This run uses the IHP SG13G2 PDK with a modified .lib file. The gates' delay, capacitance and power values were changed, so the results differ from those of the original IHP SG13G2. The other PDK files (.lef, .gds, wire RC) are unchanged.

### config.mk
export PLATFORM = ihp-sg13g2
export DESIGN_NAME = clk_rst_seq
export DESIGN_NICKNAME = d
export VERILOG_FILES = /design/src/rtl/clk_rst_pkg.sv /design/src/rtl/sync_2ff.sv /design/src/rtl/clk_rst_seq.sv
export SDC_FILE = /design/constraint.sdc
export NUM_CORES = 1
export LEC_CHECK = 0
export BUFFER_PORTS_ARGS = -buffer_cell sg13g2_buf_2
export CAP_MARGIN = 20
export CELL_PAD_IN_SITES_DETAIL_PLACEMENT = 1
export CELL_PAD_IN_SITES_GLOBAL_PLACEMENT = 2
export CORE_MARGIN = 20
export CORE_UTILIZATION = 45
export CTS_BUF_LIST = sg13g2_buf_8
export CTS_CLUSTER_SIZE = 6
export DETAILED_ROUTE_END_ITERATION = 10
export LIB_FILES = /design/modified/sg13g2_stdcell_typ_1p20V_25C.lib
export PLACE_DENSITY = 0.95
export SETUP_SLACK_MARGIN = 0.5
export SYNTH_ARGS = -nofsm -noshare
export SYNTH_HDL_FRONTEND = slang
export SYNTH_SLANG_ARGS = --single-unit
### constraint.sdc
create_clock -name clk -period 2.77 [get_ports clk]
set_input_delay 0 -clock clk [delete_from_list [all_inputs] [get_ports clk]]
set_output_delay 0 -clock clk [all_outputs]
set_load 0.02 [all_outputs]
### src/rtl/clk_rst_pkg.sv
// Shared types and widths for the PLL clock/reset sequencer.
package clk_rst_pkg;

    localparam int CNT_W   = 16;
    localparam int RETRY_W = 4;

    typedef enum logic [2:0] {
        PLLRST = 3'd0,
        WAIT   = 3'd1,
        HOLD   = 3'd2,
        RUN    = 3'd3,
        STBY   = 3'd4
    } state_e;

    // Saturating increment; the retry count sticks at all-ones instead of wrapping.
    function automatic logic [RETRY_W-1:0] sat_inc(input logic [RETRY_W-1:0] v);
        return (&v) ? v : v + RETRY_W'(1);
    endfunction

endpackage

### src/rtl/sync_2ff.sv
// Two-flop synchronizer for a single asynchronous level into the clk domain.
module sync_2ff (
    input  logic clk_i,
    input  logic rst_i,
    input  logic d_i,
    output logic q_o
);

    logic meta_q;
    logic sync_q;

    always_ff @(posedge clk_i) begin
        if (rst_i) begin
            meta_q <= 1'b0;
            sync_q <= 1'b0;
        end else begin
            meta_q <= d_i;
            sync_q <= meta_q;
        end
    end

    assign q_o = sync_q;

endmodule

### src/rtl/clk_rst_seq.sv
// PLL reset/lock sequencer producing the downstream system reset.
// Build option SIM_LOCK_BYPASS_EN forces lock_s high and ignores extlock.
//
// state  | meaning
// PLLRST | PLL held in reset for PLL_RST_CYC cycles
// WAIT   | waiting for lock, retry after TIMEOUT_CYC cycles
// HOLD   | counting HOLD_CYC consecutive locked cycles
// RUN    | locked, system reset released
// STBY   | PLL in standby, system held in reset
module clk_rst_seq
    import clk_rst_pkg::*;
#(
    parameter int PLL_RST_CYC = 16,
    parameter int TIMEOUT_CYC = 50000,
    parameter int HOLD_CYC    = 256
) (
    input  logic               clk,
    input  logic               rst,
    input  logic               extlock,
    input  logic               stdby_req,
    input  logic               lost_clr,
    output logic               pll_reset,
    output logic               pll_stdby,
    output logic               sys_rst_n,
    output logic               locked,
    output logic               lock_lost,
    output logic [RETRY_W-1:0] retry_cnt
);

    localparam logic [CNT_W-1:0] PLL_RST_TC = CNT_W'(PLL_RST_CYC - 1);
    localparam logic [CNT_W-1:0] TIMEOUT_TC = CNT_W'(TIMEOUT_CYC - 1);
    localparam logic [CNT_W-1:0] HOLD_TC    = CNT_W'(HOLD_CYC - 1);

    logic lock_s;

`ifdef SIM_LOCK_BYPASS_EN
    logic unused_extlock;
    assign unused_extlock = extlock;
    assign lock_s         = 1'b1;
`else
    sync_2ff u_lock_sync (
        .clk_i (clk),
        .rst_i (rst),
        .d_i   (extlock),
        .q_o   (lock_s)
    );
`endif

    state_e             state_q, state_d;
    logic [CNT_W-1:0]   cnt_q, cnt_d;
    logic [RETRY_W-1:0] retry_q, retry_d;
    logic               pll_reset_q, pll_reset_d;
    logic               pll_stdby_q, pll_stdby_d;
    logic               run_q, run_d;
    logic               lost_q, lost_d;
    logic               loss;

    always_comb begin
        state_d = state_q;
        cnt_d   = cnt_q + CNT_W'(1);
        retry_d = retry_q;
        loss    = 1'b0;

        case (state_q)
            PLLRST: begin
                if (cnt_q == PLL_RST_TC) state_d = WAIT;
            end
            WAIT: begin
                if (lock_s) begin
                    state_d = HOLD;
                end else if (cnt_q == TIMEOUT_TC) begin
                    state_d = PLLRST;
                    retry_d = sat_inc(retry_q);
                end
            end
            HOLD: begin
                if (!lock_s)               state_d = WAIT;
                else if (cnt_q == HOLD_TC) state_d = RUN;
            end
            RUN: begin
                // Lock loss outranks a simultaneous standby request.
                if (!lock_s) begin
                    state_d = PLLRST;
                    loss    = 1'b1;
                end else if (stdby_req) begin
                    state_d = STBY;
                end
                cnt_d = '0;
            end
            STBY: begin
                if (!stdby_req) state_d = PLLRST;
                cnt_d = '0;
            end
            default: begin
                state_d = PLLRST;
            end
        endcase

        if (state_d != state_q) cnt_d = '0;

        // Outputs are decoded from the next state so they change on the transition edge.
        pll_reset_d = (state_d == PLLRST);
        pll_stdby_d = (state_d == STBY);
        run_d       = (state_d == RUN);
        lost_d      = loss | (lost_q & ~lost_clr);
    end

    always_ff @(posedge clk) begin
        if (rst) begin
            state_q     <= PLLRST;
            cnt_q       <= '0;
            retry_q     <= '0;
            pll_reset_q <= 1'b1;
            pll_stdby_q <= 1'b0;
            run_q       <= 1'b0;
            lost_q      <= 1'b0;
        end else begin
            state_q     <= state_d;
            cnt_q       <= cnt_d;
            retry_q     <= retry_d;
            pll_reset_q <= pll_reset_d;
            pll_stdby_q <= pll_stdby_d;
            run_q       <= run_d;
            lost_q      <= lost_d;
        end
    end

    assign pll_reset = pll_reset_q;
    assign pll_stdby = pll_stdby_q;
    assign sys_rst_n = run_q;
    assign locked    = run_q;
    assign lock_lost = lost_q;
    assign retry_cnt = retry_q;

endmodule

### ihp-sg13g2_excerpts/config.mk
# From ihp-sg13g2/config.mk (excerpt)
# The design's config.mk overrides what is set with ?=.
export DONT_USE_CELLS += \
sg13g2_lgcp_1 \
sg13g2_sighold \
sg13g2_slgcp_1 \
sg13g2_dfrbp_2
export IO_PLACER_V ?= Metal2
export IO_PLACER_H ?= Metal3
export CORE_MARGIN ?= 17.5
export PLACE_DENSITY ?= 0.65
export MIN_ROUTING_LAYER    ?= Metal2
export MAX_ROUTING_LAYER    ?= Metal5
### ihp-sg13g2_excerpts/tech.lef
# From ihp-sg13g2/lef/sg13g2_tech.lef (excerpt)
LAYER Metal1
  TYPE ROUTING ;
  DIRECTION HORIZONTAL ;
  PITCH 0.42 ;
  WIDTH 0.16 ;
END Metal1
LAYER Metal2
  TYPE ROUTING ;
  DIRECTION VERTICAL ;
  PITCH 0.48 ;
  WIDTH 0.20 ;
END Metal2
LAYER Metal3
  TYPE ROUTING ;
  DIRECTION HORIZONTAL ;
  PITCH 0.42 ;
  WIDTH 0.20 ;
END Metal3
LAYER Metal4
  TYPE ROUTING ;
  DIRECTION VERTICAL ;
  PITCH 0.48 ;
  WIDTH 0.20 ;
END Metal4
LAYER Metal5
  TYPE ROUTING ;
  DIRECTION HORIZONTAL ;
  PITCH 0.42 ;
  WIDTH 0.20 ;
END Metal5
# From ihp-sg13g2/lef/sg13g2_stdcell.lef (excerpt)
SITE CoreSite
  CLASS CORE ;
  SIZE 0.48 BY 3.78 ;
END CoreSite
### ihp-sg13g2_excerpts/setRC.tcl
# From ihp-sg13g2/setRC.tcl (excerpt)
# kohm/um and pF/um, for estimates until the routed wires are extracted.
set_layer_rc -layer Metal2 -resistance 2.53519E-03 -capacitance 1.69121E-04
set_layer_rc -layer Metal3 -resistance 1.54329E-03 -capacitance 1.82832E-04
set_layer_rc -layer Metal4 -resistance 6.31424E-04 -capacitance 1.66454E-04
set_layer_rc -layer Metal5 -resistance 6.84051E-04 -capacitance 8.57431E-05
set_wire_rc -signal -resistance 2.07259E-03 -capacitance 1.73072E-04
set_wire_rc -clock -resistance 2.48603E-03 -capacitance 1.44812E-04
### ihp-sg13g2_excerpts/modified/cells.lib
/* modified .lib (not the original values) */
/* An excerpt, not the whole library; the values are the modified ones that the flow read. Cells:
   for some kinds of gate, the type with the most total area after synthesis of the first run. Some
   cells of the worst setup path after layout of the first run are included. Some of that path's
   arcs have their delay table, with only the index points near the path's slews and loads. Of an
   arc's conditions, only those that set its delay on the path are kept. The other tables are
   samples, cut to their first index points. Other cells, attributes and tables are omitted. */
/* /design/modified/sg13g2_stdcell_typ_1p20V_25C.lib (modified) */
library (sg13g2_stdcell_typ_1p20V_25C) {
  delay_model : table_lookup;
  capacitive_load_unit (1,pf);
  leakage_power_unit : "1pW";
  time_unit : "1ns";
  voltage_unit : "1V";
  input_threshold_pct_fall : 50;
  input_threshold_pct_rise : 50;
  nom_voltage : 1.2;
  output_threshold_pct_fall : 50;
  output_threshold_pct_rise : 50;
  slew_lower_threshold_pct_fall : 20;
  slew_lower_threshold_pct_rise : 20;
  slew_upper_threshold_pct_fall : 80;
  slew_upper_threshold_pct_rise : 80;
  power_lut_template (POWER_7x7ds1) {
    variable_1 : input_transition_time;
    variable_2 : total_output_net_capacitance;
  }
  lu_table_template (TIMING_DELAY_7x7ds1) {
    variable_1 : input_net_transition;
    variable_2 : total_output_net_capacitance;
  }
  power_lut_template (passive_POWER_7x1ds1) {
    variable_1 : input_transition_time;
  }
  cell (sg13g2_a21oi_2) {
    area : 14.5152;
    cell_leakage_power : 265.577;
    pin (Y) {
      direction : "output";
      function : "!((A1*A2)+B1)";
      max_capacitance : 0.6;
      internal_power () {
        related_pin : "B1";
        rise_power (POWER_7x7ds1) {
          index_1 ("0.0186, 0.0966, 0.174");
          index_2 ("0.001, 0.0468");
          values ( \
            "0.0043582, 0.00536083", \
            "0.00434473, 0.00492715", \
            "0.00480483, 0.00468692" \
          );
        }
      }
    }
    pin (A1) {
      direction : "input";
      capacitance : 0.00546426;
    }
    pin (A2) {
      direction : "input";
      capacitance : 0.00571546;
    }
    pin (B1) {
      direction : "input";
      capacitance : 0.0053017;
    }
  }
  cell (sg13g2_a221oi_1) {
    area : 14.5152;
    pin (Y) {
      direction : "output";
      function : "!((A1*A2)+(B1*B2)+C1)";
      max_capacitance : 0.3;
      timing () {
        related_pin : "A2";
        timing_sense : negative_unate;
        timing_type : combinational;
        when : "(A1 * !B1 * !B2 * !C1)";
        cell_fall (TIMING_DELAY_7x7ds1) {
          index_1 ("0.174, 0.3294");
          index_2 ("0.001, 0.0234");
          values ( \
            "0.127764, 0.257725", \
            "0.168442, 0.321758" \
          );
        }
      }
    }
    pin (A1) {
      direction : "input";
      capacitance : 0.00278856;
    }
    pin (A2) {
      direction : "input";
      capacitance : 0.00282232;
    }
    pin (B1) {
      direction : "input";
      capacitance : 0.00274906;
    }
    pin (B2) {
      direction : "input";
      capacitance : 0.00283935;
    }
    pin (C1) {
      direction : "input";
      capacitance : 0.00268455;
    }
  }
  cell (sg13g2_and3_1) {
    area : 12.7008;
    pin (X) {
      direction : "output";
      function : "(A*B*C)";
      max_capacitance : 0.3;
      timing () {
        related_pin : "A";
        timing_sense : positive_unate;
        timing_type : combinational;
        cell_rise (TIMING_DELAY_7x7ds1) {
          index_1 ("0.0966, 0.174");
          index_2 ("0.0234, 0.039");
          values ( \
            "0.211665, 0.259014", \
            "0.238077, 0.285449" \
          );
        }
      }
    }
    pin (A) {
      direction : "input";
      capacitance : 0.00174965;
    }
    pin (B) {
      direction : "input";
      capacitance : 0.00173494;
    }
    pin (C) {
      direction : "input";
      capacitance : 0.00174051;
    }
  }
  cell (sg13g2_and4_1) {
    area : 14.5152;
    cell_leakage_power : 141.275;
    pin (X) {
      direction : "output";
      function : "(A*B*C*D)";
      max_capacitance : 0.3;
    }
    pin (A) {
      direction : "input";
      capacitance : 0.00163514;
    }
    pin (B) {
      direction : "input";
      capacitance : 0.0017221;
    }
    pin (C) {
      direction : "input";
      capacitance : 0.00171892;
    }
    pin (D) {
      direction : "input";
      capacitance : 0.00172441;
    }
  }
  cell (sg13g2_buf_1) {
    area : 7.2576;
    pin (X) {
      direction : "output";
      function : "A";
      max_capacitance : 0.3;
      timing () {
        related_pin : "A";
        timing_sense : positive_unate;
        timing_type : combinational;
        cell_rise (TIMING_DELAY_7x7ds1) {
          index_1 ("0.174, 0.3294");
          index_2 ("0.001, 0.0234, 0.039, 0.0648");
          values ( \
            "0.15153, 0.249337, 0.312941, 0.417967", \
            "0.194046, 0.295948, 0.359432, 0.463984" \
          );
        }
      }
    }
    pin (A) {
      direction : "input";
      capacitance : 0.00212759;
    }
  }
  cell (sg13g2_buf_8) {
    area : 23.5872;
    cell_leakage_power : 1413.09;
    pin (X) {
      direction : "output";
      function : "A";
      max_capacitance : 2.4;
    }
    pin (A) {
      direction : "input";
      capacitance : 0.00805183;
    }
  }
  cell (sg13g2_dfrbpq_1) {
    area : 48.9888;
    cell_leakage_power : 847.457;
    pin (Q) {
      direction : "output";
      function : "IQ";
      max_capacitance : 0.3;
      timing () {
        related_pin : "CLK";
        timing_sense : non_unate;
        timing_type : rising_edge;
        cell_rise (TIMING_DELAY_7x7ds1) {
          index_1 ("0.0186, 0.0966");
          index_2 ("0.0234, 0.039");
          values ( \
            "0.316825, 0.378767", \
            "0.371374, 0.433482" \
          );
        }
      }
    }
    pin (CLK) {
      direction : "input";
      capacitance : 0.00232653;
      internal_power () {
        rise_power (passive_POWER_7x1ds1) {
          index_1 ("0.0186, 0.0966");
          values ( \
            "0.0108259, 0.0104473" \
          );
        }
      }
    }
    pin (D) {
      direction : "input";
      capacitance : 0.00119248;
    }
    pin (RESET_B) {
      direction : "input";
      capacitance : 0.00427279;
    }
    ff (IQ,IQN) {
      clear : "RESET_B'";
      clocked_on : "CLK";
      next_state : "D";
    }
  }
  cell (sg13g2_inv_1) {
    area : 5.4432;
    cell_leakage_power : 85.0543;
    pin (Y) {
      direction : "output";
      function : "!(A)";
      max_capacitance : 0.3;
      timing () {
        related_pin : "A";
        timing_sense : negative_unate;
        timing_type : combinational;
        cell_rise (TIMING_DELAY_7x7ds1) {
          index_1 ("0.0186, 0.0966");
          index_2 ("0.001, 0.0234, 0.039");
          values ( \
            "0.0180969, 0.0747093, 0.112761", \
            "0.0350534, 0.112094, 0.151661" \
          );
        }
      }
    }
    pin (A) {
      direction : "input";
      capacitance : 0.00283878;
    }
  }
  cell (sg13g2_mux2_1) {
    area : 18.144;
    cell_leakage_power : 448.337;
    pin (X) {
      direction : "output";
      function : "(!S*A0)+(S*A1)";
      max_capacitance : 0.3;
      timing () {
        related_pin : "A0";
        timing_sense : positive_unate;
        timing_type : combinational;
        cell_rise (TIMING_DELAY_7x7ds1) {
          index_1 ("0.0186, 0.0966, 0.174");
          index_2 ("0.001, 0.0234");
          values ( \
            "0.122087, 0.231219", \
            "0.176967, 0.286613", \
            "0.214313, 0.325339" \
          );
        }
      }
    }
    pin (A0) {
      direction : "input";
      capacitance : 0.00241908;
    }
    pin (A1) {
      direction : "input";
      capacitance : 0.00250961;
    }
    pin (S) {
      direction : "input";
      capacitance : 0.00439377;
    }
  }
  cell (sg13g2_nand2_1) {
    area : 7.2576;
    cell_leakage_power : 137.305;
    pin (Y) {
      direction : "output";
      function : "!(A*B)";
      max_capacitance : 0.3;
      timing () {
        related_pin : "A";
        timing_sense : negative_unate;
        timing_type : combinational;
        cell_rise (TIMING_DELAY_7x7ds1) {
          index_1 ("0.0186, 0.0966");
          index_2 ("0.001, 0.0234");
          values ( \
            "0.0263529, 0.100758", \
            "0.0506985, 0.150235" \
          );
        }
      }
      internal_power () {
        related_pin : "B";
        rise_power (POWER_7x7ds1) {
          index_1 ("0.0186, 0.0966, 0.174");
          index_2 ("0.001, 0.0234");
          values ( \
            "0.00199488, 0.00214576", \
            "0.00183887, 0.00200654", \
            "0.00195784, 0.00194348" \
          );
        }
      }
    }
    pin (A) {
      direction : "input";
      capacitance : 0.00265506;
    }
    pin (B) {
      direction : "input";
      capacitance : 0.00273987;
    }
  }
  cell (sg13g2_nor3_1) {
    area : 9.072;
    cell_leakage_power : 99.8383;
    pin (Y) {
      direction : "output";
      function : "!(A+B+C)";
      max_capacitance : 0.3;
      timing () {
        related_pin : "A";
        timing_sense : negative_unate;
        timing_type : combinational;
        cell_rise (TIMING_DELAY_7x7ds1) {
          index_1 ("0.0186, 0.0966");
          index_2 ("0.001, 0.0234");
          values ( \
            "0.109009, 0.391355", \
            "0.145323, 0.430237" \
          );
        }
      }
    }
    pin (A) {
      direction : "input";
      capacitance : 0.00231845;
    }
    pin (B) {
      direction : "input";
      capacitance : 0.00232714;
    }
    pin (C) {
      direction : "input";
      capacitance : 0.00223205;
    }
  }
  cell (sg13g2_o21ai_1) {
    area : 9.072;
    cell_leakage_power : 187.427;
    pin (Y) {
      direction : "output";
      function : "!((A1+A2)*B1)";
      max_capacitance : 0.3;
      timing () {
        related_pin : "A2";
        timing_sense : negative_unate;
        timing_type : combinational;
        cell_rise (TIMING_DELAY_7x7ds1) {
          index_1 ("0.0186, 0.0966");
          index_2 ("0.001, 0.0234");
          values ( \
            "0.0801228, 0.296419", \
            "0.120419, 0.345229" \
          );
        }
      }
    }
    pin (A1) {
      direction : "input";
      capacitance : 0.00306811;
    }
    pin (A2) {
      direction : "input";
      capacitance : 0.00303995;
    }
    pin (B1) {
      direction : "input";
      capacitance : 0.00292076;
    }
  }
  cell (sg13g2_or2_1) {
    area : 9.072;
    cell_leakage_power : 159.704;
    pin (X) {
      direction : "output";
      function : "(A+B)";
      max_capacitance : 0.3;
      timing () {
        related_pin : "A";
        timing_sense : positive_unate;
        timing_type : combinational;
        cell_rise (TIMING_DELAY_7x7ds1) {
          index_1 ("0.0186, 0.0966, 0.174");
          index_2 ("0.001, 0.0234, 0.039");
          values ( \
            "0.0552394, 0.119894, 0.162459", \
            "0.0916598, 0.156827, 0.199444", \
            "0.115147, 0.181167, 0.223743" \
          );
        }
      }
    }
    pin (A) {
      direction : "input";
      capacitance : 0.00214781;
    }
    pin (B) {
      direction : "input";
      capacitance : 0.00199849;
    }
  }
  cell (sg13g2_tiehi) {
    area : 7.2576;
    cell_leakage_power : 66.1954;
    pin (L_HI) {
      direction : "output";
      function : "1";
    }
  }
  cell (sg13g2_xnor2_1) {
    area : 14.5152;
    cell_leakage_power : 350.581;
    pin (Y) {
      direction : "output";
      function : "!(A^B)";
      max_capacitance : 0.3;
      timing () {
        related_pin : "A";
        timing_sense : non_unate;
        timing_type : combinational;
        cell_rise (TIMING_DELAY_7x7ds1) {
          index_1 ("0.0186, 0.0966, 0.174");
          index_2 ("0.001, 0.0234");
          values ( \
            "0.0848579, 0.290807", \
            "0.127823, 0.340989", \
            "0.154514, 0.384333" \
          );
        }
      }
    }
    pin (A) {
      direction : "input";
      capacitance : 0.00399147;
    }
    pin (B) {
      direction : "input";
      capacitance : 0.0036127;
    }
  }
}
# results with the modified .lib
**Word level (Yosys, flattened, before mapping)**

Cells that the tools add are included.

- ROM bits: 0
- Output and inout bits: 9
- Memories kept: 0
- Bits in writable memories: 0
- Bits in latches: 0
- Input port bits: 5
- Register bits after elaboration: 29
- Logic and storage cells: 42

- Mux-type cells: 11
- Reduce and logical (&&, ||, !) cells: 5
- Multiply operators: 0
- Shifts and indexed selects: 0
- $add $sub $neg: 2
- Div/mod/pow operators: 0
- Equality and inequality tests: 10
- Bitwise operators: 5
- Magnitude comparators: 0

Operators by type and width:

| operator | number |
|---|---|
| two-way mux 3 bit | 8 |
| adder 16 x 1 -> 16 bit, second input constant | 1 |
| equality test 16 bit, second input constant | 1 |
| equality test 16 x 4 -> 1 bit, second input constant | 1 |
| equality test 16 x 8 -> 1 bit, second input constant | 1 |
| case mux 3 bit (5 select lines) | 1 |
| equality test 3 x 2 -> 1 bit, second input constant | 3 |
| AND reduction 4 bit | 2 |
| equality test 3 bit, second input constant | 2 |
| zero test 3 bit | 2 |
| adder 4 x 1 -> 4 bit, second input constant | 1 |
| OR reduction 4 bit | 1 |
| equality test 3 x 1 -> 1 bit, second input constant | 1 |
| inequality test 3 bit | 1 |
| NOT 1 bit | 3 |
| two-way mux 1 bit | 2 |
| bitwise AND 1 bit | 1 |
| OR 1 bit | 1 |

**Longest topological paths before layout**

Gate-level depths: netlist of the first run.

- Depth in word-level cells: 6
- Gate-level depth with buffers: 9
- Depth with buffers taken out: 5

**Hierarchy**

From an unflattened synthesis of the first run, not the netlist that was laid out.

- Cell total of the unflattened synthesis: 151
- Area total of the unflattened synthesis: 2,721.6 um^2

By module, submodules not included:

| module | area an instance (um^2) | times used | cells each |
|---|---|---|---|
| clk_rst_seq | 2,598.2 | 1 | 146 |
| sync_2ff | 123.4 | 1 | 5 |

**Worst setup path after synthesis of the first run**

Ideal clock, no wire load.

- Path kind: register to register
- From: register cnt_q[1]
- To: register cnt_q[0]
- Arrival: 1.450 ns
- Setup time: 0.177 ns
- Path buffers: 4
- Stages on the path, launching flop included: 10
- Period minus slack after synthesis: 1.627 ns
- Path slack: 1.143 ns
- Path through: dfrbpq_1 -> and4_1 -> buf_8 -> and3_1 -> buf_8 -> a21oi_2 -> o21ai_1 -> buf_8 -> buf_16 -> a21oi_2

- Word-level cells in the longest chain between the ends: 6
- Elaborated cells on any way between the ends: 11
- Classes of those cells: 4 x eq/ne; 6 x mux; 1 x reduce/logical

Ends and longest elaborated chain:

| item | RTL line | source |
|---|---|---|
| from (decl) | clk_rst_seq.sv:50 | `logic [CNT_W-1:0] cnt_q, cnt_d;` |
| from (signal assigned) | clk_rst_seq.sv:119 | `cnt_q <= cnt_d;` |
| equality test 16 x 8 -> 1 bit or equality test 16 bit (tied branches) | clk_rst_seq.sv:78, clk_rst_seq.sv:71 |  |
| two-way mux 3 bit, on equally long branches | clk_rst_seq.sv:78, clk_rst_seq.sv:71 |  |
| two-way mux 3 bit, on equally long branches | clk_rst_seq.sv:77, clk_rst_seq.sv:69 |  |
| case mux 3 bit (5 select lines) (*) | clk_rst_seq.sv:64 | `case (state_q)` |
| inequality test 3 bit (*) | clk_rst_seq.sv:99 | `if (state_d != state_q) cnt_d = '0;` |
| OR reduction 4 bit (no line) (*) | - |  |

Every way passes the cells marked *; elsewhere a longest branch is shown, timed or not.
A chain may end at the register's enable or synchronous reset.

**Worst setup path after layout of the first run**

- From: register cnt_q[0]
- To: register cnt_q[12]

- Word-level cells in the longest chain between the ends: 6
- Elaborated cells on any way between the ends: 12
- Classes of those cells: 1 x add/sub; 4 x eq/ne; 6 x mux; 1 x reduce/logical

Ends and longest elaborated chain:

| item | RTL line |
|---|---|
| equality test 16 x 8 -> 1 bit or equality test 16 bit (tied branches) | clk_rst_seq.sv:78, clk_rst_seq.sv:71 |
| two-way mux 3 bit, on equally long branches | clk_rst_seq.sv:78, clk_rst_seq.sv:71 |
| two-way mux 3 bit, on equally long branches | clk_rst_seq.sv:77, clk_rst_seq.sv:69 |
| case mux 3 bit (5 select lines) | clk_rst_seq.sv:64 |
| inequality test 3 bit | clk_rst_seq.sv:99 |
| OR reduction 4 bit (no line) | - |

Parallel ways exist; a longest one is shown, timed or not.

**The excerpt's cells in the synthesized netlist of the first run**

Cells by type:

| cell type | number | area of all instances (um^2) |
|---|---|---|
| dfrbpq_1 | 28 | 1,371.7 |
| a21oi_2 | 11 | 159.7 |
| nand2_1 | 21 | 152.4 |
| xnor2_1 | 8 | 116.1 |
| buf_8 | 4 | 94.3 |
| a221oi_1 | 6 | 87.1 |
| nor3_1 | 8 | 72.6 |
| and4_1 | 4 | 58.1 |
| inv_1 | 8 | 43.5 |
| and3_1 | 3 | 38.1 |
| buf_1 | 4 | 29.0 |
| o21ai_1 | 3 | 27.2 |
| or2_1 | 3 | 27.2 |
| mux2_1 | 1 | 18.1 |
| tiehi | 1 | 7.3 |
| other types (16) | 54 | 589.7 |
| total | 167 | 2,892.2 |

**Slew, load and delay along the final worst setup path of the first run**

With extracted wires. A load is pins plus wire; the timer also models wire resistance, so a delay can differ from the table's value at that load.

- Path kind: register to register
- Clock arrival at the launching flip-flop: 0.2128 ns

Arcs:

| cell type | timing arc | edges | wire delay to the input (ns) | slew at the input (ns) | load (pF) | arc delay (ns) |
|---|---|---|---|---|---|---|
| dfrbpq_1 | CLK -> Q | rise -> rise | 0.0000 | 0.0438 | 0.0244 | 0.3383 |
| and4_1 | A -> X | rise -> rise | 0.0005 | 0.1503 | 0.0339 | 0.2946 |
| and3_1 | A -> X | rise -> rise | 0.0012 | 0.1654 | 0.0248 | 0.2393 |
| a21oi_2 | A2 -> Y | rise -> fall | 0.0003 | 0.1216 | 0.0088 | 0.1065 |
| o21ai_1 | A2 -> Y | fall -> rise | 0.0001 | 0.0885 | 0.0194 | 0.3000 |
| buf_1 | A -> X | rise -> rise | 0.0004 | 0.3028 | 0.0388 | 0.3505 |
| a221oi_1 | A2 -> Y | rise -> fall | 0.0003 | 0.2397 | 0.0032 | 0.1585 |

- Arrival: 2.0034 ns
- Required time: 2.7745 ns
- Path slack: 0.7711 ns

# results with the modified .lib
==> impl_metrics.json, run 1 <==
{
  "metal2_length_mm": 2.98,
  "drc": 0,
  "p_leak_uw": 0.206,
  "clock_path_buffers": 2,
  "rows": 20,
  "slowest_delay_ps": 350,
  "nWellTaps": 0,
  "synth-seq-cells": 28,
  "finalSetupTns_ps": 0,
  "required_ps": 2770,
  "ir_drop_mv": 2.80,
  "r2r_end": "cnt_q[12]$_SDFF_PP0_",
  "synth_flop_cell": "dfrbpq_1",
  "nets": 219,
  "grt_pass1_wl_mm": 8.22,
  "vias": 1276,
  "crit_slowest_cell": "buf_1",
  "start_util": 0.480,
  "firstDrtPassIters": 4,
  "grt_overflow": 0,
  "hp-class": "in -> reg",
  "ys_top_cells_by_count": "dfrbpq_1 (28), nand2_1 (21), a21oi_2 (11), nand3_1 (10)",
  "crit_buf_inv": 1,
  "cts.sinks": 28,
  "syn_area_per_cell_um2": 17.3,
  "ff2ff_setup_slack_ps": 770,
  "reg2reg_depth": 6,
  "yosysUniqueCellTypes": 31,
  "crit_end": "cnt_q[12]$_SDFF_PP0_",
  "path_cells": "and4_1 -> and3_1 -> a21oi_2 -> o21ai_1 -> buf_1 -> a221oi_1",
  "cp-startpoint": "cnt_q[0]$_SDFF_PP0_",
  "slew_violations": 0,
  "grt_max_degree": 9,
  "cp_top_family": "compound AO/OA/AOI/OAI gates",
  "yosysWarnings": 1,
  "grt_pass1_vias": 1323,
  "via_per_inst": 6.02,
  "finalCritPeriodShare": 0.722,
  "rsz0062_at_grt": "false",
  "core-area_um2": 6020,
  "worstMarginPinSlew_ps": 466,
  "drv_fanout": 0,
  "clock_skew_ps": 3.72,
  "synth_top_cells_by_area": "dfrbpq_1 (47%), a21oi_2 (5.5%), nand2_1 (5.3%)",
  "synth_top_area_frac": 0.474,
  "clock_latency_ps": 210,
  "setup_viol": 0,
  "cts_buffers": 5,
  "finalPower_uw": 838,
  "die_height_um": 120,
  "antenna_found_initial": 0,
  "port-buffer-count": 13,
  "pre_cts_slack_ps": 478,
  "place_congestion": 0.463,
  "slew_headroom": 0.814,
  "die_w_um": 120,
  "clk_pin_slew_worst_paths_ps": 40,
  "critPathKind": "reg -> reg",
  "cap_violations": 0,
  "cp-end-kind": "flip-flop",
  "antenna_cells": 0,
  "dr.first_iter.drc_count": 106,
  "die_area_um2": 14400,
  "crit_arrival_ps": 2000,
  "metal3WireLength_mm": 2.00,
  "final_util": 0.535,
  "cts_max_level": 2,
  "wl_per_cell_um": 23.8,
  "dp_hpwl_mm": 3.97,
  "synthCells": 167,
  "placed_cells": 204,
  "outcome": "finished clean",
  "highest_layer": "Metal4",
  "timing.final.ws_setup_ps": 771,
  "synth_area_leader_cell": "dfrbpq_1",
  "synth.most_common_cell": "dfrbpq_1",
  "min_period_ps": 2000,
  "syn_to_final_growth_pct": 11.4,
  "fmax_mhz": 500,
  "wl_metal4_um": 85,
  "cp_max_fo": 7,
  "synth_seq_area_share": 0.474,
  "routed_wl_mm": 5.06,
  "cp-start-kind": "flip-flop",
  "ant_nets": 0,
  "io_pins": 14,
  "clockRootBuffer": "buf_8",
  "cp_num_cells": 6,
  "track_usage": 0.0505,
  "finalHoldViolations": 0,
  "power_density_nw_per_um2": 260,
  "cts_tree": "done",
  "synth_area_um2": 2890,
  "finalNonFillerCells": 212,
  "drive_above_1_share": 0.151,
  "r2r-start": "cnt_q[0]$_SDFF_PP0_"
}
report_power, final:
group | internal, µW | switching (µW)
clock network | 192 | 85.1
registers | 538 | 3.21
logic | 8.12 | 11.3
state kept, by name, indices dropped and copies added (netlist names):
name / flops
locked: 1
retry_cnt: 4
state_q: 3
pll_reset: 1
u_lock_sync.q_o: 1
lock_lost: 1
cnt_q: 16
u_lock_sync.meta_q: 1
per-stage QoR:
step           hold WS (ps)  instance area [µm²]
2_1_floorplan          98.3                 3090
3_3_place_gp            227                 3070
3_5_place_dp            229                 3070
4_1_cts                13.9                 3220
5_1_grt                21.0                 3220
6_report               19.3                 3220
cell usage in the layout (no fill, tap or decap), drive strengths merged, types with 5 or more instances in the layout:
master and count:
a21oi 18, a221oi 6, buf 27, dfrbpq 28, inv 8, nand2 21, nand2b 5, nand3 10
nor2 8, nor3 8, nor4 6, tiehi 28, xnor2 8
area by class of cell:
cell class | count | area, µm²
Multi-Input combinational cell | 120 | 1290
Timing Repair Buffer | 23 | 200
Fill cell | 423 | 2800
Clock buffer | 5 | 118
Tie cell | 28 | 203
Inverter | 8 | 43.5
Sequential cell | 28 | 1370
cells by family after synthesis:
group / count (synthesis) / share of synthesized area
buf+inv: 18 / 0.0784
compound gates: 30 / 0.130
other cells: 1 / 0.00251
xor+xnor: 10 / 0.0502
mux: 1 / 0.00627
flops: 28 / 0.474
simple gates: 79 / 0.258
what timing repair did:
action,4_1_cts,5_1_grt
endpoints found under the hold margin,1,0
setup buffers,2,0
gates resized for setup,0,0
hold buffers,1,0
endpoints found under the setup margin,3,0
metal layers:
metal   vias up  track usage
Metal1      671            -
Metal2      587        0.139
Metal3       18       0.0716
Metal4        0            0
Metal5        -            0
how the worst min path moves through the flow:
stage                  from                            end  depth (start not counted)
finish                  rst          state_q[0]$_SDFF_PP0_                          2
global route            rst          state_q[0]$_SDFF_PP0_                          2
CTS                     rst          state_q[0]$_SDFF_PP0_                          2
detailed placement  extlock  u_lock_sync.meta_q$_SDFF_PP0_                          2
global placement    extlock  u_lock_sync.meta_q$_SDFF_PP0_                          2
floorplan               rst          state_q[1]$_SDFF_PP0_                          1
No activity file was read; power rests on OpenSTA's default activity.
==> inputs of run 2 (changes only) <==
Settings changed: CORE_UTILIZATION 45 to 41, PLACE_DENSITY 0.95 to 0.88.
Clock period 2.77 ns to 2.1 ns, I/O delays scaled along.
# results with the modified .lib
==> impl_metrics.json, run 2 (synthesis results as in run 1) <==
{
  "outcome": "finished clean",
  "rows": 21,
  "grt_overflow": 0,
  "crit_buf_inv": 3,
  "cts_buffers": 5,
  "start_util": 0.436,
  "p_int_uw": 982,
  "clock_skew_ps": 6.00,
  "drv_fanout": 0,
  "pre_cts_slack_ps": 130,
  "power_density_nw_per_um2": 316,
  "clockRootBuffer": "buf_8",
  "cts.sinks": 28,
  "track_usage": 0.0477,
  "grt_pass1_vias": 1430,
  "critPathKind": "reg -> reg",
  "hold_slack_ps": 29.7,
  "required_ps": 2110,
  "slew_headroom": 0.850,
  "cts_tree": "done",
  "cp_top_family": "buffers and inverters",
  "cts_max_level": 2,
  "cap_violations": 0,
  "hp-class": "in -> reg",
  "switching_share": 0.127,
  "crit_slowest_cell": "dfrbpq_1",
  "whs_path_depth": 3,
  "reg2reg_depth": 8,
  "via_per_inst": 5.53,
  "core-area_um2": 6630,
  "firstDrtPassIters": 4,
  "antenna_found_initial": 0,
  "rsz0062_at_grt": "true",
  "crit_arrival_ps": 1690,
  "final_util": 0.536,
  "power_frac_comb": 0.025,
  "power.switching_uw": 143,
  "finalCritPeriodShare": 0.801,
  "timing.final.ws_setup_ps": 418,
  "die_w_um": 124,
  "layout_common_cells": "tiehi (28), nand2_1 (20), buf_1 (20)",
  "drive_above_1_share": 0.254,
  "cp_num_cells": 8,
  "finalPower_uw": 1120,
  "slowest_delay_ps": 310,
  "wl_per_cell_um": 22.1,
  "drc": 0,
  "worstMarginPinSlew_ps": 377,
  "slew_violations": 0,
  "routed_wl_mm": 5.21,
  "final_common_cell": "tiehi",
  "dr.first_iter.drc_count": 44,
  "finalHoldViolations": 0,
  "path_cells": "buf_2 -> nor2_2 -> nand3_1 -> a21oi_2 -> o21ai_1 -> buf_1 -> buf_8 -> a221oi_1",
  "regMostFlops": "cnt_q",
  "finalSetupTns_ps": 0,
  "min_period_ps": 1680,
  "p_leak_uw": 0.233,
  "place_congestion": 0.462,
  "largest_reg_flops": 16,
  "port-buffer-count": 13,
  "syn_to_final_growth_pct": 22.9,
  "vias": 1305,
  "io_pins": 14,
  "die_height_um": 124,
  "fmax_mhz": 595,
  "ant_nets": 0,
  "nets": 240,
  "die_area_um2": 15400,
  "pwr-share-seq": 0.636,
  "cp-start-kind": "flip-flop",
  "clock_latency_ps": 220,
  "grt_pass1_wl_mm": 8.60,
  "grt_max_degree": 9,
  "ir_drop_mv": 4.18,
  "cp_max_fo": 6,
  "nWellTaps": 0,
  "p_clk_frac": 0.340,
  "antenna_cells": 0,
  "dp_hpwl_mm": 3.63,
  "cp-end-kind": "flip-flop",
  "clk_pin_slew_worst_paths_ps": 50,
  "clock_path_buffers": 2,
  "setup_viol": 0
}
[run 2: cell types whose count changed in the layout (fill, tap and decap cells not counted), moves of 3 or more]
cell      before  now
dfrbpq_2       0   10
buf_2         13   17
inv_1          8   11
buf_1          9   20
dfrbpq_1      28   18
buf_8          5   10
[run 2: worst paths after layout]
| kind | from | slack, ps | end |
|---|---|---|---|
| worst max-delay path | state_q[2]$_SDFF_PP0_ | 420 | cnt_q[14]$_SDFF_PP0_ |
| worst min register to register | u_lock_sync.meta_q$_SDFF_PP0_ | 380 | u_lock_sync.q_o$_SDFF_PP0_ |
| worst min-delay path | stdby_req | 30 | state_q[2]$_SDFF_PP0_ |
| worst max register to register | state_q[2]$_SDFF_PP0_ | 420 | cnt_q[14]$_SDFF_PP0_ |
[run 2: repair_timing]
item	CTS	global route
setup buffers	11	9
endpoints found under the setup margin	17	23
hold endpoints to repair	2	0
pin swaps	14	16
resized for setup	19	11
hold buffers	2	0
[run 2: layout make-up]
type | count | area, µm²
clock buffer | 5 | 118
clock inverter | 3 | 16.3
fill | 460 | 3080
inverter | 8 | 43.5
multi-input combinational | 120 | 1330
sequential | 28 | 1390
tie | 28 | 203
timing repair buffer | 44 | 450
[run 2: layer usage]
layer	wire (µm)	part of all wire	up-vias	GRT usage
Metal1	-	-	717	-
Metal4	170	0.033	0	0.00423
Metal2	3010	0.58	564	0.123
Metal5	0	0	-	0
Metal3	2030	0.39	24	0.0711
[run 2: worst register-to-register path, stage by stage, from the launching register on]
cell	delay [ps]
dfrbpq_1	310
buf_2	180
nor2_2	100
nand3_1	160
a21oi_2	110
o21ai_1	150
buf_1	170
buf_8	130
a221oi_1	170
[run 2: metrics by stage]
stage	instance area, µm²	cells
after floorplan	3120	194
after global placement	3100	206
after detailed placement	3100	206
after CTS	3430	227
after global routing	3550	236
final	3550	236
[run 2: power by group through the flow]
stage	sequential, µW	clock [µW]	combinational [µW]
final	715	382	27.6
after detailed placement	724	0	23.2
after global routing	714	411	31.3
after floorplan	723	0	15.9
after global placement	724	0	22.6
after CTS	714	392	26.9
==> inputs of run 3 (changes only) <==
Settings changed: ABC_AREA set to 1, CORE_UTILIZATION 41 to 38, PLACE_DENSITY 0.88 to 0.87.
Clock period 2.1 ns to 1.7 ns, I/O delays scaled along.
# results with the modified .lib
==> impl_metrics.json, run 3 <==
{
  "required_ps": 1760,
  "die_area_um2": 15100,
  "hp-class": "in -> reg",
  "rows": 21,
  "cts_tree": "done",
  "start_util": 0.398,
  "cp-end-kind": "flip-flop",
  "track_usage": 0.0545,
  "ant_nets": 0,
  "cap_violations": 0,
  "cts_max_level": 2,
  "clk_pin_slew_worst_paths_ps": 40,
  "violations": "setup timing",
  "final_common_cell": "buf_1",
  "ys_top_cells_by_count": "inv_1 (42), dfrbpq_1 (28), nand2_1 (28), nand3_1 (23), nor2_1 (13)",
  "top_usage_layer": "Metal2",
  "via_per_inst": 5.20,
  "crit_top_cell": "buf_1",
  "rsz0062_at_grt": "true",
  "finalCritPeriodShare": 1.12,
  "dp_hpwl_mm": 4.04,
  "finalHoldViolations": 0,
  "yosysUniqueCellTypes": 22,
  "die_w_um": 123,
  "use_metal4": 0.00556,
  "drc": 0,
  "clock_skew_ps": 4.67,
  "cp_max_fo": 3,
  "grt_max_degree": 9,
  "ir_drop_mv": 4.22,
  "slew_headroom": 0.893,
  "critPathKind": "reg -> reg",
  "slew_violations": 0,
  "dr.first_iter.drc_count": 67,
  "antenna_found_initial": 0,
  "p_leak_uw": 0.217,
  "grt_pass1_vias": 1536,
  "routed_wl_mm": 5.87,
  "cts.sinks": 28,
  "nWellTaps": 0,
  "place_congestion": 0.506,
  "fmax_mhz": 525,
  "wl_per_cell_um": 20.7,
  "setup_viol": 23,
  "grt_pass1_wl_mm": 9.15,
  "io_pins": 14,
  "grt_overflow": 0,
  "power_density_nw_per_um2": 386,
  "synthCells": 182,
  "clock_path_buffers": 2,
  "crit_buf_inv": 11,
  "synth_area_um2": 2610,
  "syn_to_final_growth_pct": 37.1,
  "yosysWarnings": 1,
  "largest_reg_flops": 16,
  "cts_buffers": 5,
  "clock_latency_ps": 220,
  "core-area_um2": 6550,
  "worstMarginPinSlew_ps": 267,
  "synth-seq-cells": 28,
  "ff2ff_setup_slack_ps": -210,
  "use_metal2": 0.152,
  "hold_slack_ps": 48.4,
  "outcome": "finished, violations left",
  "port-buffer-count": 13,
  "min_period_ps": 1910,
  "die_height_um": 123,
  "synth_top_cells_by_area": "dfrbpq_1 (53%), inv_1 (8.8%), nand3_1 (8.0%)",
  "vias": 1472,
  "antenna_cells": 0,
  "timing.final.ws_setup_ps": -206,
  "syn_area_per_cell_um2": 14.3,
  "slowest_delay_ps": 280,
  "firstDrtPassIters": 4,
  "nets": 290,
  "synth_flop_cell": "dfrbpq_1",
  "crit_slowest_cell": "dfrbpq_2",
  "synth_top_area_frac": 0.526,
  "regMostFlops": "cnt_q",
  "synth_area_leader_cell": "dfrbpq_1",
  "placed_cells": 252,
  "synth_seq_area_share": 0.526,
  "synth.most_common_cell": "inv_1",
  "layout_common_cells": "buf_1 (48), inv_1 (38), tiehi (28)",
  "drv_fanout": 0,
  "use_metal3": 0.0715,
  "cp-start-kind": "flip-flop",
  "fillCellCount": 497,
  "pre_cts_slack_ps": -142,
  "finalNonFillerCells": 283,
  "path_cells": "nand3_1 -> nor2b_2 -> inv_2 -> buf_1 -> buf_2 -> buf_2 -> buf_2 -> buf_1 -> buf_1 -> buf_1 -> buf_1 -> buf_1 -> nand2b_1 -> nand3_1 -> inv_1",
  "cp_top_family": "buffers and inverters",
  "drive_above_1_share": 0.205,
  "crit_arrival_ps": 1960,
  "clockRootBuffer": "buf_8"
}
[run 3: cell types whose count changed after synthesis, sizes merged, moves of 6 or more]
cell	delta
nand2	+7
buf	-8
inv	+34
a21oi	-11
nor4	-6
a221oi	-6
xnor2	-7
nand3	+13
[run 3: final cells by class]
class | count | area [µm²] | share of cell area
clock buffers | 5 | 118 | 0.0330
repair buffers | 71 | 586 | 0.164
flip-flops and latches | 28 | 1380 | 0.386
multi-input cells | 109 | 1050 | 0.294
tie cells | 28 | 203 | 0.0569
inverters | 42 | 236 | 0.0660
[run 3: cell families after synthesis]
kind of cell | Yosys count | share of synthesized area
compound gates | 12 | 0.0459
xor+xnor | 1 | 0.00557
buf+inv | 44 | 0.0995
flops | 28 | 0.526
other cells | 1 | 0.00278
simple gates | 96 | 0.320
[run 3: stage by stage]
stage               power, µW  TNS [ps]  area [µm²]  utilization
global placement          923      -654        3160        0.482
floorplan                 911         0        2820            -
detailed placement        925     -2190        3160        0.482
global route             1420     -6780        3570        0.545
CTS                      1390     -1640        3470        0.530
finish                   1380     -3320        3570        0.545
[run 3: worst min-delay path, stage by stage]
cell	delay (ps)
buf_2	80
inv_1	50
a21oi_2	40
nand2_1	40
inv_1	20
[run 3: power breakdown]
group,switching (µW),internal [µW]
Combinational,23.2,21.4
Clock,141,314
Sequential,3.03,876
[run 3: repair_timing]
| item | 4_1_cts | 5_1_grt |
|---|---|---|
| pin swaps | 9 | 11 |
| setup endpoints to repair | 24 | 25 |
| gates resized for setup | 14 | 14 |
| hold buffers | 2 | 0 |
| hold endpoints to repair | 4 | 0 |
| setup buffers | 16 | 8 |
[run 3: worst paths after layout]
path / from / to / depth (start not counted)
min: stdby_req / state_q[2]$_SDFF_PP0_ / 5
max reg2reg: cnt_q[1]$_SDFF_PP0_ / cnt_q[4]$_SDFF_PP0_ / 15
min reg2reg: u_lock_sync.meta_q$_SDFF_PP0_ / u_lock_sync.q_o$_SDFF_PP0_ / 1
max: cnt_q[1]$_SDFF_PP0_ / cnt_q[4]$_SDFF_PP0_ / 15
[run 3: metal layers]
layer / wire (µm) / part of all wire
Metal5: 0 / 0
Metal4: 357 / 0.061
Metal3: 2130 / 0.36
Metal2: 3380 / 0.58
